==> src/rtl/uart_rx_fifo.sv <==
// rtl/uart_rx_fifo.sv - UART RX frame FIFO with exact fill level, almost-full and drop-oldest/newest overflow.
// Define UART_RX_FIFO_STATS_EN to implement the ovf_count/err_count statistics counters.
module uart_rx_fifo #(
  parameter int LOG2_DEPTH    = 4,
  parameter int DATA_WIDTH    = 8,
  parameter int OVERFLOW_MODE = 0
) (
  input  logic                  ifclk,
  input  logic                  reset,
  input  logic                  clear,
  input  logic                  re,
  input  logic [DATA_WIDTH-1:0] rx_data,
  input  logic                  rx_error,
  input  logic [LOG2_DEPTH:0]   afull_thresh,
  input  logic                  rd,
  output logic                  rd_valid,
  output logic [DATA_WIDTH:0]   rd_data,
  output logic [LOG2_DEPTH:0]   count,
  output logic                  empty,
  output logic                  full,
  output logic                  afull,
  output logic                  overflow,
  output logic [15:0]           ovf_count,
  output logic [15:0]           err_count
);

  localparam int                CW          = LOG2_DEPTH + 1;
  localparam int                DEPTH       = 1 << LOG2_DEPTH;
  localparam logic [CW-1:0]     DEPTH_C     = CW'(DEPTH);
  localparam bit                DROP_OLDEST = (OVERFLOW_MODE == 0);

  logic [DATA_WIDTH:0]   mem_q [DEPTH];
  logic [LOG2_DEPTH-1:0] rp_q, rp_d, wp_q, wp_d;
  logic [CW-1:0]         count_q, count_d;
  logic                  rd_valid_q, rd_valid_d;
  logic                  overflow_q, overflow_d;
  logic [DATA_WIDTH:0]   rd_data_q;
  logic                  push, pop, drop, wr_en, full_now, empty_now;

  always_comb begin
    push       = re;
    pop        = rd && rd_valid_q;
    full_now   = (count_q == DEPTH_C);
    empty_now  = (count_q == '0);
    drop       = push && full_now && !pop;
    wr_en      = push && !clear && (!drop || DROP_OLDEST);
    rp_d       = rp_q;
    wp_d       = wp_q;
    count_d    = count_q;
    overflow_d = overflow_q | drop;
    if (wr_en) wp_d = wp_q + 1'b1;
    // A drop-oldest overwrite retires the head just like a pop does.
    if (pop || (drop && DROP_OLDEST)) rp_d = rp_q + 1'b1;
    if (push && !pop && !full_now)    count_d = count_q + 1'b1;
    else if (pop && !push)            count_d = count_q - 1'b1;
    rd_valid_d = !empty_now && !pop && !(drop && DROP_OLDEST);
  end

  always_ff @(posedge ifclk) begin
    if (reset || clear) begin
      rp_q       <= '0;
      wp_q       <= '0;
      count_q    <= '0;
      rd_valid_q <= 1'b0;
      rd_data_q  <= '0;
      overflow_q <= 1'b0;
    end else begin
      rp_q       <= rp_d;
      wp_q       <= wp_d;
      count_q    <= count_d;
      rd_valid_q <= rd_valid_d;
      rd_data_q  <= mem_q[rp_q];
      overflow_q <= overflow_d;
    end
  end

  always_ff @(posedge ifclk) begin
    if (wr_en && !reset) mem_q[wp_q] <= {rx_error, rx_data};
  end

`ifdef UART_RX_FIFO_STATS_EN
  logic [15:0] ovf_cnt_q, err_cnt_q;

  always_ff @(posedge ifclk) begin
    if (reset || clear) begin
      ovf_cnt_q <= '0;
      err_cnt_q <= '0;
    end else begin
      if (drop && !(&ovf_cnt_q)) ovf_cnt_q <= ovf_cnt_q + 16'd1;
      if (pop && rd_data_q[DATA_WIDTH] && !(&err_cnt_q)) err_cnt_q <= err_cnt_q + 16'd1;
    end
  end

  assign ovf_count = ovf_cnt_q;
  assign err_count = err_cnt_q;
`else
  assign ovf_count = 16'h0;
  assign err_count = 16'h0;
`endif

  assign rd_valid = rd_valid_q;
  assign rd_data  = rd_data_q;
  assign count    = count_q;
  assign empty    = (count_q == '0);
  assign full     = (count_q == DEPTH_C);
  assign afull    = (count_q >= afull_thresh);
  assign overflow = overflow_q;

endmodule

==> config.mk <==
export PLATFORM = asap7
export DESIGN_NAME = uart_rx_fifo
export DESIGN_NICKNAME = d
export VERILOG_FILES = /design/src/rtl/uart_rx_fifo.sv
export SDC_FILE = /design/constraint.sdc
export NUM_CORES = 1
export LEC_CHECK = 0
export BUFFER_PORTS_ARGS = -buffer_cell BUFx2_ASAP7_75t_R
export CORE_UTILIZATION = 40
export CORNER = WC
export CTS_CLUSTER_DIAMETER = 8
export DETAILED_ROUTE_END_ITERATION = 10
export PLACE_DENSITY_LB_ADDON = 0.25
export SLEW_MARGIN = 20
export SYNTH_ARGS = -nofsm -noshare
export SYNTH_HDL_FRONTEND = slang
export SYNTH_SLANG_ARGS = --single-unit
==> constraint.sdc <==
# times in ps, capacitances in fF
create_clock -name ifclk -period 490 [get_ports ifclk]
set_input_delay 49 -clock ifclk [delete_from_list [all_inputs] [get_ports ifclk]]
set_output_delay 49 -clock ifclk [all_outputs]
set_load 0.5 [all_outputs]
==> impl_metrics.env <==
export IMPL_rrSetupSlack_ps=57
export IMPL_tightestPinTransition_ps=241
export IMPL_hp_class="in2reg"
export IMPL_synth_main_ff_cell="DFFHQNx1"
export IMPL_diodes=0
export IMPL_synth_area_sq_um=118
export IMPL_synth_top_area_share_pct=41.6
export IMPL_ant_nets=0
export IMPL_drt_iter0_markers=124
export IMPL_post_route_util_pct=43.9
export IMPL_grt_max_degree=44
export IMPL_cts_inserted_buffers=17
export IMPL_fmax_mhz=2070
export IMPL_synth_area_leaders="DFFHQNx1, NAND2x1, AO21x1"
export IMPL_dieHeight_microns=19.2
export IMPL_num_rows=63
export IMPL_arrival_ps=434
export IMPL_synth_seq_cells=168
export IMPL_setup_violations_final=0
export IMPL_skew_ps=8.68
export IMPL_core_sq_um=291
export IMPL_r2r_end="rp_q[2]$_SDFFE_PP0P_"
export IMPL_die_w_microns=19.2
export IMPL_path_class="reg2out"
export IMPL_clkTransAtPathRegs_ps=27
export IMPL_peakVddDrop_mv=2.64
export IMPL_reg2reg_from="count[1]$_SDFFE_PP0P_"
export IMPL_maxCapViolCount=0
export IMPL_drive_above_1_share_pct=31.7
export IMPL_synth_warnings=1
export IMPL_final_cell_mix="DFFHQNx1, NAND2x1, AO21x1, INVx1"
export IMPL_hold_depth=3
export IMPL_rr_worst_depth=7
export IMPL_status="finished, final reports clean"
export IMPL_worstPathRequired_ps=441
export IMPL_min_from="re"
export IMPL_first_global_vias=7124
export IMPL_finalWirelength_microns=2360
export IMPL_async_reset_ff_share_pct=0
export IMPL_syn2layout_area_growth_pct=8.61
export IMPL_dp_hpwl_microns=1540
export IMPL_firstDrtPassIters=3
export IMPL_clk_latency_ps=126
export IMPL_cp_max_fo=2
export IMPL_htreeDepth=4
export IMPL_numPortBuffers=37
export IMPL_power_per_cell_area_nw_per_um2=5640
export IMPL_drc_errors=0
export IMPL_grt_usage_pct=7.82
export IMPL_hold_viol=0
export IMPL_stdcell_area_sq_um=128
export IMPL_cts_root_buf="BUFx4"
export IMPL_dieArea_sq_um=367
export IMPL_initial_utilization_pct=40.4
export IMPL_end_kind="output port"
export IMPL_finalCritPeriodShare_pct=98.5
export IMPL_overflow=0
export IMPL_hold_path_end="wp_q[0]$_SDFFE_PP0P_"
export IMPL_grt_pass1_wl_microns=3640
export IMPL_viasPerCell=7.12
export IMPL_yosys_area_top_type="DFFHQNx1"
export IMPL_relSlewSlack_pct=24.7
export IMPL_cts_tree="done"
export IMPL_wl_per_cell_microns=2.11
export IMPL_netlist_instances=943
export IMPL_maxSlewViolCount=0
export IMPL_io_pins=70
export IMPL_ys_seq_area_share_pct=41.6
export IMPL_rsz0062_at_grt="yes"
export IMPL_fin_crit_ps=483
export IMPL_cts_sinks=168
export IMPL_dpl_cell_area_sq_um=119
export IMPL_leakage_nw=1720
export IMPL_nets=996
export IMPL_critPathLaunchType="flip-flop"
export IMPL_synthDistinctLibCells=30
export IMPL_routabilityCongestion=0.559
export IMPL_layout_commonest_cell="DFFHQNx1"
export IMPL_syn_avg_cell_area_sq_um=0.125
export IMPL_num_vias=7942
export IMPL_clockBufferDepth=2
export IMPL_fill_cells=1452
## worst max path at each step
stage | from | endpoint | slack, ps
global route | count[1]$_SDFFE_PP0P_ | afull | -11
floorplan | wp_q[3]$_SDFFE_PP0P_ | mem_q[8][8]$_DFFE_PP_ | 98
global placement | clear | mem_q[13][6]$_DFFE_PP_ | 75
detailed placement | wp_q[2]$_SDFFE_PP0P_ | mem_q[4][2]$_DFFE_PP_ | 73
finish | count[1]$_SDFFE_PP0P_ | afull | 7
CTS | count[1]$_SDFFE_PP0P_ | afull | 3
## report_power, final
| group | switching (W) | internal (W) |
|---|---|---|
| clock network | 0.000134 | 0.000180 |
| logic | 0.0000258 | 0.0000322 |
| registers | 0.00000717 | 0.000340 |
## synthesized netlist by cell type (4+ instances only)
master and number:
DFFHQNx1 168, NAND2x1 116, AO21x1 113, INVx1 87, BUFx2 80, OA21x2 78
OA211x2 58, NOR2x1 50, AND3x1 46, AND2x2 32, OR3x1 30, BUFx3 17
OAI21x1 11, XNOR2x2 7, AND4x1 6, AO32x1 6, BUFx6f 5, AO33x2 4
BUFx4f 4
## routing by layer
layer	global-route usage, %	vias to the layer above	routed length (microns)
M7	0	-	0
M6	0	0	0
M5	1.67	0	43
M4	1.97	50	185
M3	14.6	344	1060
M2	20.0	4401	1070
M1	-	3147	-
## registers in the layout (all words and copies together), names as in the netlist
signal / cells
wp_q: 4
overflow: 1
rd_valid: 1
rp_q: 4
count: 5
mem_q: 144
rd_data: 9
## cells by family (layout without fill, tap and decap cells)
family / Yosys count / after routing / share of synthesized area (%)
AND/OR/NAND/NOR: 292 / 292 / 22.2
AO/OA/AOI/OAI: 276 / 276 / 23.7
buffers and inverters: 196 / 212 / 11.1
flip-flops: 168 / 168 / 41.6
XOR/XNOR: 7 / 7 / 0.954
adder cells (fa/ha/maj): 3 / 3 / 0.334
other: 1 / 32 / 0.0372
## cell type report
cell class,count,area [sq um],share of cell area [%]
inverters,87,3.82,2.99
flip-flops and latches,168,49.0,38.4
repair buffers,93,7.45,5.83
tie cells,32,1.40,1.09
clock inverters,10,1.94,1.52
multi-input cells,578,55.6,43.5
clock buffers,22,4.96,3.88
well taps,126,3.67,2.87
## through the flow
step / worst slack, ps / total power, W / hold slack (ps) / setup TNS (ps) / cells
3_5_place_dp: 73.3 / 0.000415 / 95.0 / 0 / 1065
6_report: 7.42 / 0.000721 / 4.72 / 0 / 1116
5_1_grt: -11.1 / 0.000738 / 0.107 / -11.1 / 1116
3_3_place_gp: 74.5 / 0.000416 / 95.3 / 0 / 1065
2_1_floorplan: 97.5 / 0.000410 / 61.7 / 0 / 974
4_1_cts: 2.50 / 0.000723 / 2.21 / 0 / 1112
## critical path: stages, from the launching register on
cell	delay, ps
DFFHQNx1	87
OA211x2	48
AOI21x1	16
MAJx2	45
MAJx2	43
MAJx2	42
BUFx3	27
## repair_timing
item                                    4_1_cts  5_1_grt
setup buffers                                 3        2
resized for setup                             0        1
hold buffers                                 12        0
endpoints found under the setup margin        1        1
hold endpoints to repair                     99        0
pin swaps                                     0        1
Power figures use the tool's default switching activity.
